## src/rtl/spn_cu_host.sv

```systemverilog
// Host-side controller for an SPN cipher unit: accepts one request, drives the
// SPN for a single issue cycle, waits for its status (bounded) and returns a response.
module spn_cu_host #(
    parameter int unsigned TIMEOUT = 4
) (
    input  logic        clk,
    input  logic        rst_n,
    input  logic        req_valid,
    output logic        req_ready,
    input  logic [1:0]  req_op,
    input  logic [31:0] req_key,
    input  logic [15:0] req_data,
    output logic [1:0]  spn_opcode,
    output logic [31:0] spn_key,
    output logic [15:0] spn_data_in,
    input  logic [1:0]  spn_valid,
    input  logic [15:0] spn_data_out,
    output logic        rsp_valid,
    input  logic        rsp_ready,
    output logic [15:0] rsp_data,
    output logic [1:0]  rsp_status,
    output logic [15:0] op_count,
    output logic [15:0] err_count
);

    typedef enum logic [1:0] {IDLE, ISSUE, WAIT, RESP} state_t;

    localparam logic [1:0] OP_NOP = 2'b00;
    localparam logic [1:0] OP_ENC = 2'b01;
    localparam logic [1:0] OP_DEC = 2'b10;
    localparam logic [1:0] OP_UND = 2'b11;

    localparam logic [1:0] SV_NONE = 2'b00;
    localparam logic [1:0] SV_ENC  = 2'b01;
    localparam logic [1:0] SV_DEC  = 2'b10;
    localparam logic [1:0] SV_ERR  = 2'b11;

    localparam logic [1:0] ST_OK       = 2'b00;
    localparam logic [1:0] ST_MISMATCH = 2'b01;
    localparam logic [1:0] ST_UNDEF    = 2'b10;
    localparam logic [1:0] ST_TIMEOUT  = 2'b11;

    localparam logic [7:0] TMO_LAST = 8'(TIMEOUT - 1);

    state_t      state;
    state_t      state_nx;
    logic [7:0]  tmo_cnt;
    logic [1:0]  op_q;
    logic        accept;

    function automatic logic [15:0] sat_inc(input logic [15:0] v);
        return (v == 16'hFFFF) ? v : v + 16'd1;
    endfunction

    function automatic logic [1:0] capture_status(input logic [1:0] op, input logic [1:0] sv);
        if ((op == OP_ENC && sv == SV_ENC) || (op == OP_DEC && sv == SV_DEC))
            return ST_OK;
        else if (op == OP_UND && sv == SV_ERR)
            return ST_UNDEF;
        else
            return ST_MISMATCH;
    endfunction

    assign accept = req_valid && req_ready;

    always_comb begin
        state_nx = state;
        case (state)
            IDLE:  if (accept) state_nx = (req_op == OP_NOP) ? RESP : ISSUE;
            ISSUE: state_nx = WAIT;
            WAIT:  if (spn_valid != SV_NONE || tmo_cnt == TMO_LAST) state_nx = RESP;
            RESP:  if (rsp_ready) state_nx = IDLE;
        endcase
    end

    always_ff @(posedge clk or negedge rst_n) begin
        if (!rst_n) begin
            state       <= IDLE;
            req_ready   <= 1'b0;
            spn_opcode  <= 2'b00;
            spn_key     <= 32'd0;
            spn_data_in <= 16'd0;
            op_q        <= 2'b00;
            tmo_cnt     <= 8'd0;
            rsp_valid   <= 1'b0;
            rsp_data    <= 16'd0;
            rsp_status  <= ST_OK;
            op_count    <= 16'd0;
            err_count   <= 16'd0;
        end else begin
            state     <= state_nx;
            // ready is registered, so it cannot rise in the same cycle as the response handshake
            req_ready <= (state_nx == IDLE);
            case (state)
                IDLE: begin
                    if (accept) begin
                        spn_opcode  <= req_op;
                        spn_key     <= req_key;
                        spn_data_in <= req_data;
                        op_q        <= req_op;
                        if (req_op == OP_NOP) begin
                            rsp_valid  <= 1'b1;
                            rsp_data   <= 16'd0;
                            rsp_status <= ST_OK;
                        end
                    end
                end
                ISSUE: begin
                    spn_opcode <= 2'b00;
                    tmo_cnt    <= 8'd0;
                end
                WAIT: begin
                    if (spn_valid != SV_NONE) begin
                        rsp_valid  <= 1'b1;
                        rsp_data   <= spn_data_out;
                        rsp_status <= capture_status(op_q, spn_valid);
                    end else if (tmo_cnt == TMO_LAST) begin
                        rsp_valid  <= 1'b1;
                        rsp_data   <= 16'd0;
                        rsp_status <= ST_TIMEOUT;
                    end else begin
                        tmo_cnt <= tmo_cnt + 8'd1;
                    end
                end
                RESP: begin
                    if (rsp_ready) begin
                        rsp_valid <= 1'b0;
                        op_count  <= sat_inc(op_count);
                        if (rsp_status != ST_OK)
                            err_count <= sat_inc(err_count);
                    end
                end
            endcase
        end
    end

endmodule

```

## config.mk

```make
export PLATFORM = asap7
export DESIGN_NAME = spn_cu_host
export DESIGN_NICKNAME = d
export VERILOG_FILES = /design/src/rtl/spn_cu_host.sv
export SDC_FILE = /design/constraint.sdc
export NUM_CORES = 1
export LEC_CHECK = 0
export BUFFER_PORTS_ARGS = -buffer_cell BUFx2_ASAP7_75t_R
export CELL_PAD_IN_SITES_DETAIL_PLACEMENT = 1
export CELL_PAD_IN_SITES_GLOBAL_PLACEMENT = 2
export CORE_AREA = 1.2 1.2 17.2 17.4
export CORNER = TC
export DETAILED_ROUTE_END_ITERATION = 7
export DIE_AREA = 0 0 18.4 18.6
export PLACE_DENSITY_LB_ADDON = 0.1
export SYNTH_ARGS = -nofsm -noshare
export SYNTH_HDL_FRONTEND = slang
export SYNTH_SLANG_ARGS = --single-unit
```

## constraint.sdc

```tcl
# times in ps, capacitances in fF
create_clock -name clk -period 300 [get_ports clk]
set_clock_uncertainty 20 [all_clocks]
set_input_delay 60 -clock clk [delete_from_list [all_inputs] [get_ports clk]]
set_output_delay 60 -clock clk [all_outputs]
set_load 5 [all_outputs]
```

# == Word level (Yosys, flattened, before mapping) ==
# Cells that the tools add are included.
# word_totals
register_bits,114
output_inout_bits,102
# op_classes
n_addsub,3
n_eq_ne,18
n_mux,28
bitwise,2
reduce_logical,22
# op_table
cell,count
$mux W16,4
$add A16 B1 Y16 const B,2
$eq A16 B16 Y1 const B,2
$pmux W16 S2,1
$mux W2,11
$mux W8,2
$pmux W8 S2,1
$eq A2 B2 Y1 const B,6
$ne A2 B2 Y1 const B,5
$reduce_bool A2 Y1,5
$add A8 B1 Y8 const B,1
$eq A8 B2 Y1 const B,1
$pmux W2 S2,2
$pmux W2 S4,1
$reduce_and A4 Y1,2
$eq A2 B1 Y1 const B,3
$logic_not A2 Y1,3
$reduce_and A3 Y1,2
$mux W1,5
$reduce_and A5 Y1,1
$logic_and A1 B1 Y1,4
$reduce_and A2 Y1,2
$ne A3 B3 Y1 const B,1
$pmux W1 S3,1
3 further kinds,5

# == Logic depth before layout (Yosys ltp) ==
# Gate-level depths: netlist (run 1).
# depth
ltp_word,6
ltp_mapped,7
mapped_depth_nobuf,5

# == Least setup slack after synthesis (run 1) ==
# No wires, ideal clock.
# synth_path
path_kind,register to register
start,register op_count[1]
end,register op_count[8]
setup_ps,28.1
t_arrival_ps,267.5
required_time_ps,251.9
setup_slack_ps,-15.6
path_stages_with_launch,6
n_path_buf,0
period_less_slack_ps,315.6
cell_sequence,DFFASRHQNx1 -> OR4x1 -> OR5x1 -> OR4x2 -> AND5x1 -> XNOR2x1
# synth_via
elab_chain_cells,3
elab_cells_between_ends,4
cone_classes,add/sub (1); eq/ne (1); bitwise (1); reduce/logical (1)
# synth_rtl
element,line_no,rtl
"start, declared",22,"output logic [15:0] op_count,"
"start signal, assigned",128,op_count <= sat_inc(op_count);
branches (longest 3 deep; another with $add A16 B1 Y16),-,
# Several ways; the timed one is not identified.
# A chain may end at the register's enable or synchronous reset.

# == Worst setup path in the final report (run 1) ==
# layout_path
start,register err_count[3]
end,register err_count[14]
# layout_via
elab_chain_cells,3
elab_cells_between_ends,4
cone_classes,add/sub (1); eq/ne (1); bitwise (1); reduce/logical (1)
# layout_rtl
element,line_no,rtl
"start, declared",23,output logic [15:0] err_count
"start signal, assigned",130,err_count <= sat_inc(err_count);
branches (longest 3 deep; another with $add A16 B1 Y16),-,
# Several ways; the timed one is not identified.

==> impl.org, run 1 <==
** Run
- Max-cap violations :: 0

** STA
- In this run the tightest slew margin relative to its limit is 0.6687.
- Setup total negative slack :: 0 ps
- Fmax :: 3381 MHz
- Final Max Tran Viols :: 0
- Setup repair after global routing missed its margin :: true
- The final hold violation count came to 0.
- Dividing the final minimum period by the clock period gives 0.9859.
- Total setup violations reported at the end of the flow :: 0
- The worst path needs 295.8 ps of the cycle, external delays included.
- Transition time at the pin with the least slew margin :: 106.0 ps

** Yosys
- The share of synthesized area in the top cell type comes to 0.5584.
- The biggest area contributor in the post-synthesis netlist is DFFASRHQNx1_ASAP7_75t_R.
- Synth Area per Inst :: 0.1500 sq um
- Post-synth cell types :: 34
- Counting flops and latches in the post-synthesis netlist gives 114.
- Cell Area, Synth :: 77.39 sq um
- For this run, the number of Yosys warnings is 1.
- After technology mapping, the gate count stands at 516.
- Part of the Yosys area used for sequential elements :: 0.5584
- Sorting the synthesized cells by area gives the leading types as DFFASRHQNx1_ASAP7_75t_R 56%, AO21x1_ASAP7_75t_R 6.9%, NOR2x1_ASAP7_75t_R 6.9%, INVx1_ASAP7_75t_R 6.5%, XNOR2x2_ASAP7_75t_R 2.9%.

** Setup path
- In this design, the stage delay of the slowest critical-path cell is 61 ps.
- The critical path is of the flip-flop to flip-flop type.
- STA classifies the critical path endpoint as a flip-flop.
- Buf+Inv Stages, Crit Path :: 1
- In this run the worst path has a maximum fanout of 8.
- For the worst setup path, the data arrival time is 339 ps.
- In this run the critical register-to-register path is launched from err_count[3].
- The worst register-to-register path has a depth of 5.
- Crit path required time :: 343 ps
- Grouping stages by cell kind, the critical path spends the most delay in simple AND/OR/NAND/NOR gates.
- Worst-path cell with the longest stage delay :: DFFASRHQNx1_ASAP7_75t_R
- Walking the worst path, the cells encountered are BUFx3 -> OR4x2 -> OR4x2 -> OR4x2 -> XNOR2x1.
- In this design, the critical path's most frequently occurring cell is OR4x2_ASAP7_75t_R.
- The worst setup path is launched from a flip-flop.
- R2r endpoint :: err_count[14]
- For flop-to-flop paths, the worst setup slack is 4 ps.
- In this run the number of cells on the critical path is 5.

** Worst hold path
- The min-delay analysis places its worst path in the category input pin to flip-flop.
- Depth of the worst hold-timing path :: 3
- For hold timing, the worst endpoint is spn_data_in[0].
- In this run the most critical hold path is launched from req_data[0].

** CTS
- Buffers inserted during clock tree synthesis total 17.
- CTS tree :: done
- Insertion delay to the later sink of the worst-skew pair :: 84 ps
- CTS sink cnt :: 114
- H-tree depth reported by CTS :: 4
- Clock transition at path regs :: 14 ps
- Clk root buf :: BUFx4_ASAP7_75t_R
- CTS Buffer Depth :: 2

** Routing
- After detailed routing, the number of remaining DRC violations is 0.
- Antenna Violating Nets Remaining :: 0
- Detailed routing inserted a total of 6,605 vias.
- Iter 0 DRT Violations :: 117
- After detailed routing, the average wire length per cell comes to 1.894 um.
- Average via count per standard cell :: 5.825
- Total wire length :: 2.148 mm
- Pre-antenna DRT Iters :: 4

** Floorplan
- After floorplanning, the core was divided into 59 placement rows.
- Die Wd :: 18.40 um
- Die area :: 342.2 sq um
- Pin placement for this block handled 174 I/O pins.
- Die height :: 18.60 um
- Starting Density :: 0.3050
- Area of the core :: 253.8 sq um

** Place
- Routability-driven placement congestion ratio :: 0.5233
- Port Buffers :: 173
- Summed over all nets, the half-perimeter wirelength after detailed placement is 1.570 mm.
- Placement Cell Area :: 102.0 sq um

** GRT
- GRT Util Overall :: 0.07628
- Vias in the first global route :: 6,655
- The first global-routing pass estimated 3.398 mm of wire.
- Total grt overflow :: 0
- Entering global routing, the biggest net connects 38 pins.

** Power
- In this run the power spent charging and discharging nets is 1.022 mW.
- Switching fraction of total power :: 0.4042
- The analysis attributes to cell leakage a power of 86.39 nW.
- In this run the power density over the cells is 21,340 nW/um^2.
- The internal power of the cells totals 1.506 mW.
- Total power for the finished layout comes to 2.528 mW.
- Proportion of power drawn by the clock network :: 0.197
- Combinational group share of total power :: 0.484
- The share of total power dissipated in sequential elements is 0.319.
- VDD sags by at most 6991 uV.

** Layout
- For this run, the post-layout net count is 1,075.
- Leaving out fill and tap cells, the most frequent cells in the layout are 298 x BUFx2_ASAP7_75t_R, 114 x DFFASRHQNx1_ASAP7_75t_R, 114 x TIEHIx1_ASAP7_75t_R.
- ANT cells :: 0
- Filler instances :: 1,773
- The finished cells cover 118.5 sq um.
- Compared with the post-synthesis result, the final layout area differs by 53.07%.
- In the final layout, the share of cells above drive strength 1 is 0.4577.
- The library cell used most frequently in the layout, excluding fill and tap cells, is BUFx2_ASAP7_75t_R.

** Status
- The flow ran to the end, and the final reports show no timing, DRC or antenna violations.
## stage by stage
stage	hold slack (ps)	util	setup slack (ps)	std cells
after floorplan	18.84	-	-10.13	629
after global placement	37.39	0.4021	-19.37	955
after detailed placement	38.16	0.4021	-24.06	955
after CTS	0.1902	0.4624	-0.8388	1126
after global routing	5.020	0.4668	-2.445	1134
final	8.131	0.4668	4.216	1134
## worst max path at each step
| stage | slack [ps] | start | end |
|---|---|---|---|
| 3_5_place_dp | -24 | rsp_ready | err_count[11] |
| 6_report | 4 | err_count[3] | err_count[14] |
| 2_1_floorplan | -10 | op_count[1] | op_count[8] |
| 3_3_place_gp | -19 | rsp_ready | err_count[15] |
| 4_1_cts | -0.8 | rsp_status[1] | err_count[13] |
| 5_1_grt | -2 | op_count[3] | op_count[5] |
## registers in the layout (all words and copies together), names as in the netlist
name / flops
tmo_cnt: 8
op_q: 2
rsp_valid: 1
spn_key: 32
op_count: 16
state: 2
spn_data_in: 16
err_count: 16
rsp_data: 16
rsp_status: 2
spn_opcode: 2
req_ready: 1
## worst min-delay path, delay by kind of cell
| kind | cells | cell delay (ps) |
|---|---|---|
| AOI/OAI and AO/OA | 1 | 17 |
| and+or+nand+nor | 1 | 16 |
| buffers and inverters | 1 | 14 |
## cell usage after synthesis
cell                       n
AOI21x1_ASAP7_75t_R        3
OR5x2_ASAP7_75t_R          2
AND3x1_ASAP7_75t_R         8
BUFx4f_ASAP7_75t_R         2
AND4x1_ASAP7_75t_R         8
AND2x4_ASAP7_75t_R         1
NOR2x1_ASAP7_75t_R        61
BUFx6f_ASAP7_75t_R         3
OA211x2_ASAP7_75t_R        2
OR3x2_ASAP7_75t_R          1
OAI21x1_ASAP7_75t_R        7
AND5x1_ASAP7_75t_R         4
XOR2x2_ASAP7_75t_R         1
XNOR2x2_ASAP7_75t_R       14
NOR2x2_ASAP7_75t_R         1
OR5x1_ASAP7_75t_R          7
NAND2x1_ASAP7_75t_R       10
DFFASRHQNx1_ASAP7_75t_R  114
INVx1_ASAP7_75t_R        115
AND4x2_ASAP7_75t_R         1
OA21x2_ASAP7_75t_R         8
OR4x1_ASAP7_75t_R          8
AO31x2_ASAP7_75t_R         1
AND2x2_ASAP7_75t_R         6
OR3x1_ASAP7_75t_R         13
OR4x2_ASAP7_75t_R          5
AO21x1_ASAP7_75t_R        61
AO22x1_ASAP7_75t_R         2
INVx2_ASAP7_75t_R          1
TIEHIx1_ASAP7_75t_R        1
BUFx2_ASAP7_75t_R         14
OR2x2_ASAP7_75t_R          5
AO32x1_ASAP7_75t_R        16
XNOR2x1_ASAP7_75t_R       10
## metal layers
metal  wire [um]  GRT usage  up-vias  part of all wire
M7             0          0        -                 0
M4           125    0.02093      110             0.058
M2           886     0.1727     3662              0.41
M6             0          0        0                 0
M1             -          -     2505                 -
M5           100    0.02469        0             0.047
M3          1035     0.1552      328              0.48
## cells by family (layout without fill, tap and decap cells)
logic type,Yosys count,in the layout,synth area share
buf+inv,135,522,0.08760
compound gates,100,100,0.1281
simple gates,141,141,0.1716
flops,114,114,0.5584
xor+xnor,25,25,0.05369
other cells,1,114,0.0005652
## timing repair
item,4_1_cts,5_1_grt
resized for setup,6,13
hold buffers,134,1
setup buffers,5,7
endpoints found under the hold margin,89,1
setup endpoints to repair,14,22
pin swaps,8,13
## area by class of cell
| class | instances | area, sq um | share of cell area |
|---|---|---|---|
| Timing Repair Buffer | 374 | 28.87 | 0.2437 |
| Tap cell | 118 | 3.441 | 0.02905 |
| Tie cell | 114 | 4.986 | 0.04209 |
| Multi-Input combinational cell | 266 | 27.79 | 0.2346 |
| Inverter | 116 | 5.161 | 0.04357 |
| Sequential cell | 114 | 43.22 | 0.3648 |
| Clock inverter | 10 | 0.9040 | 0.007631 |
| Clock buffer | 22 | 4.097 | 0.03458 |
## power by group through the flow
stage | Sequential, mW | Clock (mW) | Combinational, mW
after floorplan | 0.823 | 0 | 0.786
after global placement | 0.814 | 0 | 1.15
after detailed placement | 0.819 | 0 | 1.16
after CTS | 0.808 | 0.507 | 1.21
after global routing | 0.820 | 0.525 | 1.28
final | 0.807 | 0.498 | 1.22
Note: power is estimated with default switching activity, not from simulation.
==> run 2, diff against run 1 <==
BUFFER_PORTS_ARGS = -buffer_cell BUFx3_ASAP7_75t_R   (was -buffer_cell BUFx2_ASAP7_75t_R)
==> run 2 against run 1 <==
The run now ends with negative setup slack unresolved; critical endpoint is now err_count[13]; die area stayed put; largest cell class unchanged; maximum frequency decreased by 3.3%; via count fell by 0.33%.
==> impl.org, run 2 (same netlist as run 1, synthesis figures left out) <==
** CTS
- Number of clock buffers inserted by TritonCTS :: 17 (unchanged)
- H-tree depth reported by CTS :: 4 (unchanged)
- CTS sink cnt :: 114 (unchanged)
- TritonCTS built the clock tree.
- The clock latency at the later pin of the worst-skew pair came to 84 ps (about the same).
- Clock transition at path regs :: 14 ps (about the same)
- CTS Buffer Depth :: 2 (unchanged)
- Clk root buf :: BUFx4_ASAP7_75t_R

** STA
- Number of failing hold endpoints at the final stage :: 0 (unchanged)
- The measured slew at the worst slew-check pin was 153.6 ps (+47.58 ps).
- Slack of the critical path :: -5.814 ps (-10.03 ps)
- Setup repair after global routing could not meet its margin everywhere.
- The achievable clock frequency is 3270 MHz (-3.3%).
- The relative max-transition margin is 0.5200 (-0.1487).
- The fraction of the cycle the final worst path needs was 1.019 (+0.03343).
- The number of setup violations in the final report came to 7 (+7).
- The final max-slew violation count was 0 (unchanged).
- Min Clock Period, post-route :: 305.8 ps (+10.03 ps)
- The final setup TNS came to -20.64 ps (-20.64 ps).

** Routing
- Count of vias placed by the detailed router :: 6,583 (-0.33%)
- Total wire length :: 2.141 mm (-0.33%)
- Detail-routed net length per standard cell :: 1.893 um (about the same)
- Iter 0 DRT Violations :: 113 (-3.4%)
- The number of vias per cell after detailed routing came to 5.821 (about the same).
- Remaining DRCs :: 0 (unchanged)
- Pre-antenna DRT Iters :: 2 (-2)
- Antenna Violating Nets Remaining :: 0 (unchanged)

** Layout
- Net count reported at finish :: 1,073 (-0.19%)
- Post-layout instance area :: 120.7 sq um (+1.9%)
- Counting flops per register, the top entry is spn_key.
- Highest-count cells in the layout ignoring fill and taps :: 232 x BUFx3_ASAP7_75t_R, 134 x BUFx2_ASAP7_75t_R, 114 x DFFASRHQNx1_ASAP7_75t_R, 114 x TIEHIx1_ASAP7_75t_R, 107 x INVx1_ASAP7_75t_R
- Compared with the post-synthesis result, the final layout area differs by 55.99%.
- The library cell used most frequently in the layout, excluding fill and tap cells, is BUFx3_ASAP7_75t_R.
- Number of flip-flops in the largest register :: 32 (unchanged)
- The fraction of final layout cells with drive strength greater than 1 was 0.4580 (about the same).
- ANT cells :: 0 (unchanged)

** GRT
- The pin count of the biggest net entering global routing is 34 (-11%).
- GRT Util Overall :: 0.07619 (-0.00009539)
- Wire length of the first global-routing pass :: 3.400 mm (about the same)
- Total grt overflow :: 0 (unchanged)
- Vias in the first global route :: 6,694 (+0.59%)

** Floorplan
- Number of top-level design ports :: 174 (unchanged)
- Area of the core :: 253.8 sq um (unchanged)
- The height of the die came to 18.60 um (unchanged).
- The number of placement rows was 59 (unchanged).
- Starting Density :: 0.3050 (unchanged)
- The die outline area was 342.2 sq um (unchanged).
- Die Wd :: 18.40 um (unchanged)

** Setup path
- The critical path data required time was 343 ps (about the same).
- Crit Path Class :: flip-flop to flip-flop
- The arrival time at the worst endpoint is 349 ps (+10 ps).
- Register-to-register setup slack :: -6 ps (-10 ps)
- Sort of element at the start of the critical path :: flip-flop
- Critical Path Fanout Max :: 8 (unchanged)
- CP endpoint kind :: flip-flop

** Power
- P_leak :: 92.53 nW (+7.1%)
- Power density relative to cell area :: 21,600 nW/um^2 (+1.2%)
- Max VDD drop :: 7834 uV (+12%)

** Worst hold path
- Class of the most critical hold timing path :: input pin to flip-flop

** Place
- Routability-driven placement congestion ratio :: 0.5275 (+0.80%)
- Placement Cell Area :: 104.5 sq um (+2.4%)
- Total half-perimeter wirelength after legalization and detailed placement :: 1.570 mm (about the same)
- Port Buffers :: 173 (unchanged)

** Status
- The flow ran to the end, but the final reports show violations.
- The final reports fail on negative setup slack.

** Run
- The max capacitance violation total is 0 (unchanged).
-- run 2: layout make-up --
class / instances / area [sq um]
multi-input cells: 266 / 27.61
repair buffers: 372 / 31.01
clock inverters: 6 / 0.4957
tie cells: 114 / 4.986
well taps: 118 / 3.441
clock buffers: 25 / 4.753
fillers: 1744 / 133.0
inverters: 116 / 5.205
flip-flops and latches: 114 / 43.22
-- run 2: metal layers --
layer / vias up / wire length (um) / GRT usage
M1: 2503 / - / -
M2: 3656 / 856 / 0.1681
M3: 317 / 1059 / 0.1590
M4: 107 / 134 / 0.02307
M5: 0 / 91 / 0.02174
M6: 0 / 0 / 0
M7: - / 0 / 0
-- run 2: stage by stage --
stage          cells  utilization  power [mW]  hold WS, ps  setup WS [ps]
2_1_floorplan    629            -       1.609        18.84         -10.13
3_3_place_gp     955       0.4118       2.035        37.18         -17.31
3_5_place_dp     955       0.4118       2.047        37.36         -19.38
4_1_cts         1120       0.4711       2.605        5.194         -9.641
5_1_grt         1131       0.4757       2.706        4.313         -12.60
6_report        1131       0.4757       2.608        7.485         -5.814
-- run 2: final timing paths --
path                               start              to  cells after the start
min                          req_data[0]  spn_data_in[0]                      3
max                        rsp_status[1]   err_count[13]                      5
max reg2reg                rsp_status[1]   err_count[13]                      5
min in group asynchronous          rst_n     spn_key[31]                      4
max in group asynchronous          rst_n   spn_opcode[1]                      4
min reg2reg                    rsp_valid       rsp_valid                      1
-- run 2: where the power goes --
part           switching (mW)  leakage, nW  internal, mW  total (mW)
Clock                   0.190         7.54         0.330       0.520
Combinational           0.702         64.7         0.579        1.28
Sequential              0.115         20.3         0.691       0.806
Total                    1.01         92.5          1.60        2.61
-- run 2: timing repair --
action / CTS / global route
endpoints found under the setup margin: 10 / 18
hold buffers: 133 / 0
setup buffers: 1 / 12
endpoints found under the hold margin: 100 / 0
pin swaps: 1 / 16
resized for setup: 2 / 9
-- run 2: critical path, cell delays in order, from the launching register on --
cell and delay, ps:
DFFASRHQNx1_ASAP7_75t_R 64, AND2x4_ASAP7_75t_R 27, OR4x1_ASAP7_75t_R 47, OR4x2_ASAP7_75t_R 61
OR3x1_ASAP7_75t_R 37, XNOR2x2_ASAP7_75t_R 30
==> run 3, diff against run 2 <==
SKIP_CTS_REPAIR_TIMING = 1   (was not set)
SLEW_MARGIN = 20   (was not set)
==> run 3 against run 2 <==
The run still ends with negative setup slack unresolved; via count up 0.29%; count of clock-buffer cells in the layout is the same; global-route usage is 0.60 points lower; final area is 0.12% higher; register-to-register slack about the same; combinational power barely moved; setup slack is essentially flat; maximum frequency about the same; first-iteration DRC count is 21% lower; hold slack got worse by 2.7 ps; sequential power barely moved; largest power group unchanged; highest routed layer unchanged.
==> impl.org, run 3 (same netlist as run 1, synthesis figures left out) <==
** Setup path
- STA classifies the critical path endpoint as a flip-flop.
- Crit Path Class :: flip-flop to flip-flop
- Critical Path Fanout Max :: 8 (unchanged)
- The critical path data required time came to 343 ps (about the same).
- The arrival time at the worst endpoint came to 349 ps (about the same).
- Sort of element at the start of the critical path :: flip-flop

** Floorplan
- Starting Density :: 0.3050 (unchanged)
- Cell row count :: 59 (unchanged)
- Die height :: 18.60 um (unchanged)
- Die area :: 342.2 sq um (unchanged)
- The area inside the core boundary came to 253.8 sq um (unchanged).
- Die Wd :: 18.40 um (unchanged)
- The total I/O pin count is 174 (unchanged).

** STA
- The final hold violation count was 0 (unchanged).
- Transition time at the pin with the least slew margin :: 146.7 ps (-6.923 ps)
- Setup total negative slack :: -19.20 ps (+1.447 ps)
- The achievable clock frequency is 3270 MHz (about the same).
- The fraction of the cycle the final worst path needs is 1.019 (about the same).
- The final critical-path setup slack is -5.814 ps (+0.0002300 ps).
- The number of setup violations in the final report came to 5 (-2).
- Min Clock Period, post-route :: 305.8 ps (-0.0002300 ps)
- Setup repair after global routing could not meet its margin everywhere.
- Final Max Tran Viols :: 0 (unchanged)
- The relative max-transition margin is 0.5416 (+0.02163).

** Layout
- The number of flip-flops in the largest register came to 32 (unchanged).
- Filler instances :: 1,736 (-0.46%)
- Highest-count cells in the layout ignoring fill and taps :: 233 x BUFx3_ASAP7_75t_R, 135 x BUFx2_ASAP7_75t_R, 114 x DFFASRHQNx1_ASAP7_75t_R, 114 x TIEHIx1_ASAP7_75t_R, 107 x INVx1_ASAP7_75t_R
- Ranked by flip-flop count, first place goes to spn_key.
- Net count reported at finish :: 1,075 (+0.19%)
- The area growth from synthesis to layout is 56.18%.
- The fraction of final layout cells with drive strength greater than 1 is 0.4581 (about the same).
- The antenna diode count was 0 (unchanged).
- Utilization of the core after routing :: 0.4763 (+0.0005750)
- The library cell used most frequently in the layout, excluding fill and tap cells, is BUFx3_ASAP7_75t_R.

** CTS
- H-tree depth reported by CTS :: 4 (unchanged)
- The maximum clock insertion buffer count came to 2 (unchanged).
- Number of clock buffers inserted by TritonCTS :: 17 (unchanged)
- Clk root buf :: BUFx4_ASAP7_75t_R
- Insertion delay to the later sink of the worst-skew pair :: 84 ps (about the same)
- The total number of clock tree sinks came to 114 (unchanged).
- Clock transition at path regs :: 14 ps (about the same)
- TritonCTS built the clock tree.

** Power
- Max VDD drop :: 7790 uV (-0.56%)
- Power density relative to cell area :: 21,590 nW/um^2 (about the same)
- P_leak :: 92.66 nW (+0.14%)
- Sum of internal, switching and leakage power :: 2.609 mW (about the same)

** Routing
- Iter 0 DRT Violations :: 89 (-21%)
- Pre-antenna DRT Iters :: 2 (unchanged)
- The total detailed-routing wirelength came to 2.123 mm (-0.84%).
- The post-detailed-route count of antenna-violating nets was 0 (unchanged).
- Average via count per standard cell :: 5.827 (+0.11%)
- Remaining DRCs :: 0 (unchanged)
- The total via count after detailed routing came to 6,602 (+0.29%).
- Detail-routed net length per standard cell :: 1.874 um (-1.0%)

** Status
- The flow ran to the end, but the final reports show violations.
- The checks that failed: negative setup slack.

** Run
- The max capacitance violation total is 0 (unchanged).

** GRT
- Vias in the first global route :: 5,929 (-11%)
- GRT Util Overall :: 0.07018 (-0.006008)
- Maximum number of pins on one net before global-route repair :: 38 (+12%)
- Wire length of the first global-routing pass :: 3.095 mm (-9.0%)
- Total grt overflow :: 0 (unchanged)

** Worst hold path
- Class of the most critical hold timing path :: input pin to asynchronous set/reset pin

** Place
- The routability congestion estimate from global placement came to 0.5275 (unchanged).
- Port Buffers :: 173 (unchanged)
- The worst slack at placement was -19.38 ps (unchanged).
- Total half-perimeter wirelength after legalization and detailed placement :: 1.570 mm (unchanged)
run 3: report_power, final:
group | internal (mW) | switching [mW] | total, mW
Clock | 0.330 | 0.190 | 0.520
Sequential | 0.691 | 0.115 | 0.806
Combinational | 0.581 | 0.702 | 1.28
Total | 1.60 | 1.01 | 2.61
run 3: layer usage:
layer  wire length [um]  share of wire  vias to the layer above  global-route usage
M4                  137          0.065                      111             0.02544
M1                    -              -                     2508                   -
M6                    0              0                        0                   0
M3                 1029           0.48                      331              0.1372
M2                  862           0.41                     3652              0.1581
M5                   93          0.044                        0             0.02446
M7                    0              0                        -                   0
run 3: worst paths after layout:
path | from | endpoint | slack [ps] | cells past startpoint
min in group clk | req_data[0] | spn_data_in[0] | 7 | 3
worst max-delay path | rsp_status[1] | err_count[13] | -6 | 5
worst min-delay path | rst_n | spn_opcode[0] | 5 | 4
worst max register to register | rsp_status[1] | err_count[13] | -6 | 5
max in group asynchronous | rst_n | tmo_cnt[0] | 154 | 5
worst min register to register | rsp_valid | rsp_valid | 37 | 1
run 3: worst max-delay path, cell delays in order (launching register included):
cell and delay [ps]:
DFFASRHQNx1_ASAP7_75t_R 63, AND2x4_ASAP7_75t_R 27, OR4x1_ASAP7_75t_R 47, OR4x2_ASAP7_75t_R 61, OR3x1_ASAP7_75t_R 37, XNOR2x2_ASAP7_75t_R 30
run 3: stage by stage:
step | std cells | hold slack [ps] | instance area [sq um]
finish | 1133 | 4.815 | 120.9
global route | 1133 | 1.351 | 120.9
CTS | 986 | -31.04 | 109.7
detailed placement | 955 | 37.36 | 104.5
global placement | 955 | 37.18 | 104.5
floorplan | 629 | 18.84 | 82.54
run 3: cell type report:
cell class,instances,area (sq um),area share
tap,118,3.441,0.02847
inverter,116,5.205,0.04306
tie,114,4.986,0.04125
clock buffer,25,4.753,0.03932
timing repair buffer,374,31.17,0.2579
multi-input combinational,266,27.60,0.2283
clock inverter,6,0.4957,0.004101
sequential,114,43.22,0.3575
